`src/rtl/sd_spi_responder_pkg.sv`:
```
// rtl/sd_spi_responder_pkg.sv - shared types, constants and CRC7 helper for the SD SPI responder
package sd_spi_pkg;

  typedef enum logic [2:0] {
    IDLE,
    HUNT,
    CMD,
    WAIT_RESP,
    SEND_R1
  } state_t;

  localparam logic [7:0] R1_CRC_ERR = 8'h08;
  localparam logic [1:0] START_MASK = 2'b01;
  localparam logic [6:0] CRC7_POLY  = 7'h09;

  // MSB-first CRC7 update, x^7 + x^3 + 1
  function automatic logic [6:0] crc7_byte(input logic [6:0] crc, input logic [7:0] data);
    logic [6:0] c;
    logic       fb;
    c = crc;
    for (int i = 7; i >= 0; i--) begin
      fb = c[6] ^ data[i];
      c  = {c[5:0], 1'b0};
      if (fb) c = c ^ CRC7_POLY;
    end
    return c;
  endfunction

endpackage

```
`src/rtl/sd_spi_responder_if.sv`:
```
// rtl/sd_spi_responder_if.sv - SPI pins plus local command/response signals of the SD responder
interface sd_spi_responder_if;
  logic        spi_sclk;
  logic        spi_ss_n;
  logic        spi_mosi;
  logic        spi_miso;
  logic        spi_miso_oe;
  logic        cmd_valid;
  logic [5:0]  cmd_index;
  logic [31:0] cmd_arg;
  logic        resp_valid;
  logic [7:0]  resp_r1;
  logic        crc_err;
  logic        resp_timeout;

  modport slave (
    input  spi_sclk, spi_ss_n, spi_mosi, resp_valid, resp_r1,
    output spi_miso, spi_miso_oe, cmd_valid, cmd_index, cmd_arg, crc_err, resp_timeout
  );

  modport master (
    output spi_sclk, spi_ss_n, spi_mosi, resp_valid, resp_r1,
    input  spi_miso, spi_miso_oe, cmd_valid, cmd_index, cmd_arg, crc_err, resp_timeout
  );
endinterface

```
`src/rtl/sd_spi_responder_pin_sync.sv`:
```
// rtl/sd_spi_responder_pin_sync.sv - SPI pin synchronisers with SCLK and SS_N edge pulses
module spi_pin_sync #(
  parameter int SYNC_STAGES = 2
) (
  input  logic i_clk,
  input  logic i_rst,
  input  logic i_sclk,
  input  logic i_ss_n,
  input  logic i_mosi,
  output logic o_sclk_rise,
  output logic o_sclk_fall,
  output logic o_ss_n,
  output logic o_ss_fall,
  output logic o_mosi
);

  logic [SYNC_STAGES-1:0] r_sclk_sync;
  logic [SYNC_STAGES-1:0] r_ss_sync;
  logic [SYNC_STAGES-1:0] r_mosi_sync;
  logic                   r_sclk_d;
  logic                   r_ss_d;
  logic                   w_sclk;

  always_ff @(posedge i_clk or posedge i_rst) begin
    if (i_rst) begin
      r_sclk_sync <= '0;
      r_ss_sync   <= '1;
      r_mosi_sync <= '1;
      r_sclk_d    <= 1'b0;
      r_ss_d      <= 1'b1;
    end else begin
      r_sclk_sync <= {r_sclk_sync[SYNC_STAGES-2:0], i_sclk};
      r_ss_sync   <= {r_ss_sync[SYNC_STAGES-2:0], i_ss_n};
      r_mosi_sync <= {r_mosi_sync[SYNC_STAGES-2:0], i_mosi};
      r_sclk_d    <= w_sclk;
      r_ss_d      <= o_ss_n;
    end
  end

  // MOSI shares the SCLK pipeline depth, so the rise pulse lines up with its bit
  assign w_sclk      = r_sclk_sync[SYNC_STAGES-1];
  assign o_ss_n      = r_ss_sync[SYNC_STAGES-1];
  assign o_mosi      = r_mosi_sync[SYNC_STAGES-1];
  assign o_sclk_rise = w_sclk & ~r_sclk_d;
  assign o_sclk_fall = ~w_sclk & r_sclk_d;
  assign o_ss_fall   = ~o_ss_n & r_ss_d;

endmodule

```
`src/rtl/sd_spi_responder.sv`:
```
// rtl/sd_spi_responder.sv - SD card SPI-mode command framer and R1 responder
module sd_spi_responder
  import sd_spi_pkg::*;
#(
  parameter int SYNC_STAGES = 2,
  parameter bit CRC_CHECK   = 1'b1,
  parameter int NCR_MAX     = 8
) (
  input  logic              i_pclk,
  input  logic              i_preset,
  sd_spi_responder_if.slave bus
);

  logic        w_sclk_rise, w_sclk_fall, w_ss_n, w_ss_fall, w_mosi;
  logic [7:0]  w_rx_byte, w_tx_next;
  logic [6:0]  w_crc_next;
  logic        w_byte_done, w_crc_ok;

  state_t      r_state;
  logic [2:0]  r_bit_cnt, r_byte_cnt;
  logic [6:0]  r_rx, r_crc;
  logic [7:0]  r_tx, r_r1, r_fill_cnt;
  logic        r_miso, r_oe, r_have_r1;
  logic [5:0]  r_idx_sh, r_cmd_index;
  logic [31:0] r_arg_sh, r_cmd_arg;
  logic        r_cmd_valid, r_crc_err, r_timeout;

  spi_pin_sync #(.SYNC_STAGES(SYNC_STAGES)) u_sync (
    .i_clk       (i_pclk),
    .i_rst       (i_preset),
    .i_sclk      (bus.spi_sclk),
    .i_ss_n      (bus.spi_ss_n),
    .i_mosi      (bus.spi_mosi),
    .o_sclk_rise (w_sclk_rise),
    .o_sclk_fall (w_sclk_fall),
    .o_ss_n      (w_ss_n),
    .o_ss_fall   (w_ss_fall),
    .o_mosi      (w_mosi)
  );

  assign w_rx_byte   = {r_rx, w_mosi};
  assign w_byte_done = w_sclk_rise && (r_bit_cnt == 3'd7);
  assign w_crc_next  = crc7_byte(r_crc, w_rx_byte);
  assign w_crc_ok    = (w_rx_byte[7:1] == r_crc) && w_rx_byte[0];
  assign w_tx_next   = (r_state == SEND_R1) ? r_r1 : 8'hFF;

  always_ff @(posedge i_pclk or posedge i_preset) begin
    if (i_preset) begin
      r_state     <= IDLE;
      r_bit_cnt   <= '0;
      r_byte_cnt  <= '0;
      r_rx        <= '0;
      r_crc       <= '0;
      r_tx        <= 8'hFF;
      r_r1        <= 8'hFF;
      r_fill_cnt  <= '0;
      r_miso      <= 1'b1;
      r_oe        <= 1'b0;
      r_have_r1   <= 1'b0;
      r_idx_sh    <= '0;
      r_arg_sh    <= '0;
      r_cmd_index <= '0;
      r_cmd_arg   <= '0;
      r_cmd_valid <= 1'b0;
      r_crc_err   <= 1'b0;
      r_timeout   <= 1'b0;
    end else begin
      r_cmd_valid <= 1'b0;
      r_crc_err   <= 1'b0;
      r_timeout   <= 1'b0;
      r_oe        <= ~w_ss_n;
      // Deselect has priority over any byte boundary seen in the same cycle
      if (w_ss_n) begin
        r_state   <= IDLE;
        r_bit_cnt <= '0;
        r_miso    <= 1'b1;
        r_tx      <= 8'hFF;
        r_have_r1 <= 1'b0;
      end else if (w_ss_fall) begin
        r_state   <= HUNT;
        r_bit_cnt <= '0;
        r_miso    <= 1'b1;
        r_tx      <= 8'hFF;
        r_have_r1 <= 1'b0;
      end else if (r_state != IDLE) begin
        if (w_sclk_fall) begin
          if (r_bit_cnt == 3'd0) begin
            r_miso <= w_tx_next[7];
            r_tx   <= {w_tx_next[6:0], 1'b1};
          end else begin
            r_miso <= r_tx[7];
            r_tx   <= {r_tx[6:0], 1'b1};
          end
        end
        if (w_sclk_rise) begin
          r_rx      <= w_rx_byte[6:0];
          r_bit_cnt <= r_bit_cnt + 3'd1;
        end
        if (r_state == WAIT_RESP && bus.resp_valid && !r_have_r1) begin
          r_have_r1 <= 1'b1;
          r_r1      <= bus.resp_r1;
        end
        if (w_byte_done) begin
          case (r_state)
            HUNT: if (w_rx_byte[7:6] == START_MASK) begin
              r_state    <= CMD;
              r_idx_sh   <= w_rx_byte[5:0];
              r_crc      <= crc7_byte(7'd0, w_rx_byte);
              r_byte_cnt <= 3'd1;
            end
            CMD: if (r_byte_cnt != 3'd5) begin
              r_arg_sh   <= {r_arg_sh[23:0], w_rx_byte};
              r_crc      <= w_crc_next;
              r_byte_cnt <= r_byte_cnt + 3'd1;
            end else if (w_crc_ok || !CRC_CHECK) begin
              r_cmd_valid <= 1'b1;
              r_cmd_index <= r_idx_sh;
              r_cmd_arg   <= r_arg_sh;
              r_have_r1   <= 1'b0;
              r_fill_cnt  <= '0;
              r_state     <= WAIT_RESP;
            end else begin
              r_crc_err <= 1'b1;
              r_r1      <= R1_CRC_ERR;
              r_state   <= SEND_R1;
            end
            WAIT_RESP: if (r_have_r1) begin
              r_state <= SEND_R1;
            end else if (r_fill_cnt == 8'(NCR_MAX - 1)) begin
              r_timeout <= 1'b1;
              r_state   <= HUNT;
            end else begin
              r_fill_cnt <= r_fill_cnt + 8'd1;
            end
            SEND_R1: r_state <= HUNT;
            default: ;
          endcase
        end
      end
    end
  end

  assign bus.spi_miso     = r_miso;
  assign bus.spi_miso_oe  = r_oe;
  assign bus.cmd_valid    = r_cmd_valid;
  assign bus.cmd_index    = r_cmd_index;
  assign bus.cmd_arg      = r_cmd_arg;
  assign bus.crc_err      = r_crc_err;
  assign bus.resp_timeout = r_timeout;

endmodule

```
`src/flat_wrapper.sv`:
```
// flat-port wrapper written by rule: the top's interface ports become plain ports
module sd_spi_responder_flat import sd_spi_pkg::*;
#(
  parameter int SYNC_STAGES = 2,
  parameter bit CRC_CHECK   = 1'b1,
  parameter int NCR_MAX     = 8
)
  (i_pclk, i_preset, bus_spi_sclk, bus_spi_ss_n, bus_spi_mosi, bus_resp_valid, bus_resp_r1, bus_spi_miso, bus_spi_miso_oe, bus_cmd_valid, bus_cmd_index, bus_cmd_arg, bus_crc_err, bus_resp_timeout);
  sd_spi_responder_if bus_i ();
  input  logic i_pclk;
  input  logic i_preset;
  input wire logic [$bits(bus_i.spi_sclk)-1:0] bus_spi_sclk;
  input wire logic [$bits(bus_i.spi_ss_n)-1:0] bus_spi_ss_n;
  input wire logic [$bits(bus_i.spi_mosi)-1:0] bus_spi_mosi;
  input wire logic [$bits(bus_i.resp_valid)-1:0] bus_resp_valid;
  input wire logic [$bits(bus_i.resp_r1)-1:0] bus_resp_r1;
  output wire logic [$bits(bus_i.spi_miso)-1:0] bus_spi_miso;
  output wire logic [$bits(bus_i.spi_miso_oe)-1:0] bus_spi_miso_oe;
  output wire logic [$bits(bus_i.cmd_valid)-1:0] bus_cmd_valid;
  output wire logic [$bits(bus_i.cmd_index)-1:0] bus_cmd_index;
  output wire logic [$bits(bus_i.cmd_arg)-1:0] bus_cmd_arg;
  output wire logic [$bits(bus_i.crc_err)-1:0] bus_crc_err;
  output wire logic [$bits(bus_i.resp_timeout)-1:0] bus_resp_timeout;
  assign bus_i.spi_sclk = bus_spi_sclk;
  assign bus_i.spi_ss_n = bus_spi_ss_n;
  assign bus_i.spi_mosi = bus_spi_mosi;
  assign bus_i.resp_valid = bus_resp_valid;
  assign bus_i.resp_r1 = bus_resp_r1;
  assign bus_spi_miso = bus_i.spi_miso;
  assign bus_spi_miso_oe = bus_i.spi_miso_oe;
  assign bus_cmd_valid = bus_i.cmd_valid;
  assign bus_cmd_index = bus_i.cmd_index;
  assign bus_cmd_arg = bus_i.cmd_arg;
  assign bus_crc_err = bus_i.crc_err;
  assign bus_resp_timeout = bus_i.resp_timeout;
  sd_spi_responder #(.SYNC_STAGES(SYNC_STAGES), .CRC_CHECK(CRC_CHECK), .NCR_MAX(NCR_MAX)) u_core (.i_pclk(i_pclk), .i_preset(i_preset), .bus(bus_i));
endmodule
```
`config.mk`:
```
export PLATFORM = ihp-sg13g2
export DESIGN_NAME = sd_spi_responder_flat
export DESIGN_NICKNAME = d
export VERILOG_FILES = /design/src/rtl/sd_spi_responder_pkg.sv /design/src/rtl/sd_spi_responder_if.sv /design/src/rtl/sd_spi_responder_pin_sync.sv /design/src/rtl/sd_spi_responder.sv /design/src/flat_wrapper.sv
export SDC_FILE = /design/constraint.sdc
export NUM_CORES = 1
export LEC_CHECK = 0
export BUFFER_PORTS_ARGS = -buffer_cell sg13g2_buf_4
export CORE_MARGIN = 20
export CORE_UTILIZATION = 59
export CTS_CLUSTER_DIAMETER = 80
export DETAILED_ROUTE_END_ITERATION = 7
export HOLD_SLACK_MARGIN = 0.05
export PLACE_DENSITY = 0.91
export SETUP_SLACK_MARGIN = 0.15
export SKIP_CTS_REPAIR_TIMING = 1
export SLEW_MARGIN = 20
export SYNTH_ARGS = -nofsm -noshare
export SYNTH_HDL_FRONTEND = slang
export SYNTH_SLANG_ARGS = --single-unit
```
`constraint.sdc`:
```
create_clock -name i_pclk -period 3.5 [get_ports i_pclk]
set_input_delay 0.175 -clock i_pclk [delete_from_list [all_inputs] [get_ports i_pclk]]
set_output_delay 0.175 -clock i_pclk [all_outputs]
set_load 0.005 [all_outputs]
```
* After elaboration in Yosys (flattened, before gate mapping)
Cells that the tools add are included.
Storage, ports and cells: flip-flop bits (word level) 137, bits in latches 0, memory bits (writable) 0, memory bits (read-only) 0, bits of input ports 14, output and inout port bits 43, logic and storage cells 234, memories kept 0
Operators by class: add/subtract/negate cells 3, multipliers 0, div/mod/pow operators 0, $lt $le $gt $ge 0, eq/ne operators 18, shift-type cells 0, mux-type cells 128, bitwise gates (word level) 38, reductions and logical operators 24
Operators with widths (number):
- $mux 7 | 44
- $mux 8 | 15
- $mux 4 | 16
- $mux 3 | 15
- $mux 1 | 34
- $not 2->2 | 15
- $reduce_and 6->1 | 3
- $pmux 8 s2 | 1
- $reduce_bool 3->1 | 5
- $xor 1x1->1 | 15
- $pmux 7 s2 | 1
- $reduce_and 7->1 | 2
- $pmux 3 s4 | 1
- $reduce_and 9->1 | 1
- $add 8x1->8 const B | 1
- $eq 8x3->1 const B | 1
- $eq 7x7->1 | 1
- $add 3x1->3 const B | 2
- $eq 3x2->1 const B | 2
- $eq 3x3->1 const B | 2
- $ne 2x1->1 const B | 3
- $ne 2x2->1 const B | 3
- $pmux 3 s2 | 1
- $reduce_bool 6->1 | 1
- other kinds (15) | 26

* Longest topological paths before layout
depth in word-level cells 59, gate-level depth with buffers 10, gate-level depth less buffers 5

* Cells and area by module
A second synthesis with hierarchy kept.
Second synthesis, totals: cell total of the unflattened synthesis 511, area total of the unflattened synthesis 11283.3 µm²
Modules (own cells, without submodules):
- sd_spi_responder | times used 1, cells each 495, area an instance 10837.0 µm², seq. area each 6270.6 µm²
- spi_pin_sync | times used 1, cells each 16, area an instance 446.3 µm², seq. area each 391.9 µm²

* Least setup slack after synthesis
No wires, ideal clock.
path type flip-flop to flip-flop, start register u_core.r_rx[4], end register u_core.r_cmd_arg[0] (netlist: u_core.bus.cmd_arg[0]), setup time 0.118 ns, arrival time 1.191 ns, data required time 3.382 ns, slack 2.191 ns, stages on the path, launching flop included 11, buffers on the path 5, period minus slack after synthesis 1.309 ns, path through dfrbpq_1 -> buf_8 -> xor2_1 -> nor4_1 -> and2_1 -> buf_8 -> nand3_1 -> buf_4 -> buf_16 -> buf_16 -> mux2_1
Between the ends: cells in the longest elaborated chain, start to end 3
Ends and longest elaborated chain:
- start: declaration | line sd_spi_responder.sv:21 | logic [6:0] r_rx, r_crc;
- start signal: assignment | line sd_spi_responder.sv:96 | r_rx <= w_rx_byte[6:0];
- $eq 7x7->1 | line sd_spi_responder.sv:44 | assign w_crc_ok = (w_rx_byte[7:1] == r_crc) && w_rx_byte[0];
- $logic_and 1x1->1 | line sd_spi_responder.sv:44
- $reduce_and 7->1 (no line)
- end signal: assignment | line sd_spi_responder.sv:118 | r_cmd_arg <= r_arg_sh;
- end: declaration | line sd_spi_responder.sv:25 | logic [31:0] r_arg_sh, r_cmd_arg;
No other way between the ends. A chain may end at the register's enable or synchronous reset.

* Final worst setup path
start register u_core.r_rx[5], end register u_core.r_cmd_arg[5] (netlist: u_core.bus.cmd_arg[5])
The elaborated chain is that of the path after synthesis.

==> results.txt <==
Status - finished, violations left
Failing checks - fanout limit
Core Util, Final - 0.7091
Crit path launch type - flop
Slowest stage delay, CP - 330 ps
Switching pwr - 497.5 uW
Worst Setup Path Type - reg2reg
Detailed Route WL - 17,960 um
Synth Instances - 526
Pin count of the biggest net entering global routing - 17
Hold Path Origin - bus_resp_valid
Number of I/O pins - 57
Core footprint - 0.01823 sq mm
Synth unique cells - 34
Critical path buffers and inverters - 2
Crit path DAT - 2270 ps
Fin Clk Skew - 13.22 ps
Yosys warns - 1
DR vias/cell - 6.605
R2r worst-path depth - 7
Reg2reg end - u_core.bus.cmd_arg[5]$_DFFE_PP0P_
CTS H-tree depth - 5
CP most frequent cell - buf_1
Layout cell share with drive strength beyond 1 - 0.1677
Setup_tns - 0 ps
Rows - 35
Worst slew margin - 0.7370
Worst Path Max Fanout - 8
Slew @ Worst Pin - 659.5 ps
WHS Path Cells - 5
Hold Fails Final Rpt - 0
Area share of the largest cell type after synthesis - 0.5901
Vias post-DR - 4,293
Vias in the first global route - 4,285
Worst endpoint required time - 3800 ps
Clock root buffer - buf_4
Final-stage net count - 658
CTS sink count - 136
Dominant cell type by area after synthesis - dfrbpq_1
Clock Tree Buf Depth - 3
Wirelength per Cell - 27.63 um
Internal power - 2826 uW
Initial Utilization - 0.6195
Die Area - 0.03180 sq mm
Reg power frac - 0.637
Initial DRC Count - 223
Final worst-path cycle share - 0.5636
Synth top area cells - dfrbpq_1, mux2_1, nand2_1
Max-fanout violation count - 1
Min Tclk post-route - 1973 ps
Flops & latches, synth - 136
First-pass GRT wire length - 28,450 um
Crit path capture type - flop
Port bufs - 56
Top_reg_cell synth - dfrbpq_1
Sw Ratio - 0.1496
Gr ovfl total - 0
Mapped Nets - 540
Post-DRT Antenna Nets - 0
TritonCTS clock tree - done
Crit path depth - 7
HP Class - in2reg
DRT Pass-1 Iters - 4
# Taps - 0
Mean post-synth cell area - 21.47 sq um
Total track usage - 0.07670
WHS Endpoint - u_core.r_have_r1$_DFFE_PP0P_
Crit-path cells - xor2_1 > nor4_1 > and2_1 > nand3_1 > buf_1 > buf_1 > mux2_1
Worst-path clk slew - 40 ps
Initial antenna violation count - 0
Final setup vio count - 0
R2r setup slk - 1530 ps
Worst skew pair latency - 420 ps
Peak VDD IR - 0.002576 V
Clock power frac - 0.335
Max-Cap Viols - 0
Combinational cell fraction of total power - 0.028
N_diodes - 0
Synth Cell Area - 0.01129 sq mm
P_leak - 0.4351 uW
FMAX - 506.9 MHz
Sequential area share after synthesis - 0.5901
Area Growth Syn to Fin - 14.46%
DIE WIDTH - 178.3 um
CP top delay family - simple AND/OR/NAND/NOR gates
PD cells - 257.2 mW/mm^2
DRC viols - 0
Placer congestion estimate - 0.4976
Post-DP HPWL - 12,850 um
Critical path's slowest cell - nand3_1
Die Y - 178.3 um
CTS Buf Count - 49
FF-to-FF Start - u_core.r_rx[5]$_DFFE_PP0P_
RSZ-0062 raised after global routing - false
Slew Viols, Final - 0
## cell usage in the layout, fill, tap and decap left out, drive strengths merged
cell | netlist | final
or4 | 4 | 4
and2 | 5 | 5
a221oi | 12 | 12
mux2 | 80 | 80
nor4 | 4 | 4
buf | 44 | 148
a21o | 4 | 4
inv | 20 | 28
xor2 | 18 | 18
or2 | 4 | 4
dlygate4sd3 | 0 | 12
nor2b | 4 | 4
xnor2 | 11 | 11
nor2 | 34 | 34
o21ai | 28 | 28
a21oi | 16 | 16
nand3 | 16 | 16
nand2b | 3 | 3
nand4 | 5 | 5
nor3 | 17 | 17
and3 | 3 | 3
and4 | 3 | 3
dfrbpq | 136 | 136
or3 | 3 | 3
nand3b | 7 | 7
nand2 | 37 | 37
a22oi | 8 | 8
## layout make-up
class	instances	area, sq um
Clock buffer	49	856.4
Clock inverter	8	43.55
Fill cell	727	5302
Inverter	20	110.7
Multi-Input combinational cell	326	3930
Sequential cell	136	6662
Timing Repair Buffer	111	1321
## power by group through the flow
stage	sequential, uW	combinational [uW]	clock (uW)
3_5_place_dp	2140	82.3	0
2_1_floorplan	2140	75.5	0
5_1_grt	2120	101	1210
6_report	2120	92.4	1120
4_1_cts	2120	83.4	1130
3_3_place_gp	2140	79.6	0
## flip-flops by register name, summed over array words and instances, names as in the netlist, 2 cells and up
register / cells
u_core.bus.cmd_arg: 32
u_core.r_arg_sh: 32
u_core.r_fill_cnt: 8
u_core.r_r1: 8
u_core.r_crc: 7
u_core.r_rx: 7
u_core.r_tx: 7
u_core.bus.cmd_index: 6
u_core.r_idx_sh: 6
u_core.r_bit_cnt: 3
u_core.r_byte_cnt: 3
u_core.r_state: 3
u_core.u_sync.r_mosi_sync: 2
u_core.u_sync.r_sclk_sync: 2
u_core.u_sync.r_ss_sync: 2
## layer usage
layer | up-vias | wire length, um | global-route usage
Metal1 | 2172 | - | -
Metal2 | 1965 | 9870 | 0.2039
Metal3 | 153 | 7359 | 0.1134
Metal4 | 3 | 719 | 0
Metal5 | - | 11 | 0
## through the flow
step	cell area [sq um]	std cells	power, uW	hold WS [ps]	worst slack, ps
after floorplan	11290	526	2214	183.6	794.7
after global placement	11830	581	2218	185.3	1711
after detailed placement	11830	581	2222	184.8	1597
after CTS	12730	638	3328	-174.5	1528
after global routing	12920	650	3423	53.10	1439
final	12920	650	3324	58.80	1527
## tightest hold or removal path, delay by kind of cell
kind            cells  cell delay [ps]
simple gates        2              100
compound gates      2              100
buf+inv             1               60
## cells in the mapped netlist, types with 4 or more instances
| library cell | number |
|---|---|
| dfrbpq_1 | 136 |
| mux2_1 | 80 |
| nand2_1 | 37 |
| nor2_1 | 34 |
| o21ai_1 | 28 |
| inv_1 | 19 |
| xor2_1 | 18 |
| a21oi_1 | 16 |
| nand3_1 | 16 |
| nor3_1 | 16 |
| buf_1 | 14 |
| a221oi_1 | 12 |
| buf_2 | 12 |
| xnor2_1 | 11 |
| buf_4 | 10 |
| a22oi_1 | 8 |
| nand3b_1 | 7 |
| buf_8 | 6 |
| and2_1 | 5 |
| nand4_1 | 5 |
| a21o_1 | 4 |
| or2_1 | 4 |
| or4_1 | 4 |
## logic make-up (layout without fill, tap and decap cells)
group	count (synthesis)	count (layout)	share of synthesized area
AO/OA/AOI/OAI	68	68	0.06297
XOR/XNOR	29	29	0.03728
buffers and inverters	64	188	0.06187
flip-flops	136	136	0.5901
multiplexers	80	80	0.1286
AND/OR/NAND/NOR	149	149	0.1192
## how the worst max path moves through the flow
stage,startpoint,end,slack (ps)
floorplan,i_preset,u_core.bus.cmd_arg[0]$_DFFE_PP0P_,790
global placement,u_core.r_rx[2]$_DFFE_PP0P_,u_core.bus.cmd_arg[29]$_DFFE_PP0P_,1710
detailed placement,u_core.r_rx[5]$_DFFE_PP0P_,u_core.bus.cmd_arg[5]$_DFFE_PP0P_,1600
CTS,u_core.r_rx[5]$_DFFE_PP0P_,u_core.bus.cmd_arg[5]$_DFFE_PP0P_,1530
global route,u_core.r_rx[5]$_DFFE_PP0P_,u_core.bus.cmd_arg[5]$_DFFE_PP0P_,1440
finish,u_core.r_rx[5]$_DFFE_PP0P_,u_core.bus.cmd_arg[5]$_DFFE_PP0P_,1530
Power figures use the tool's default switching activity.
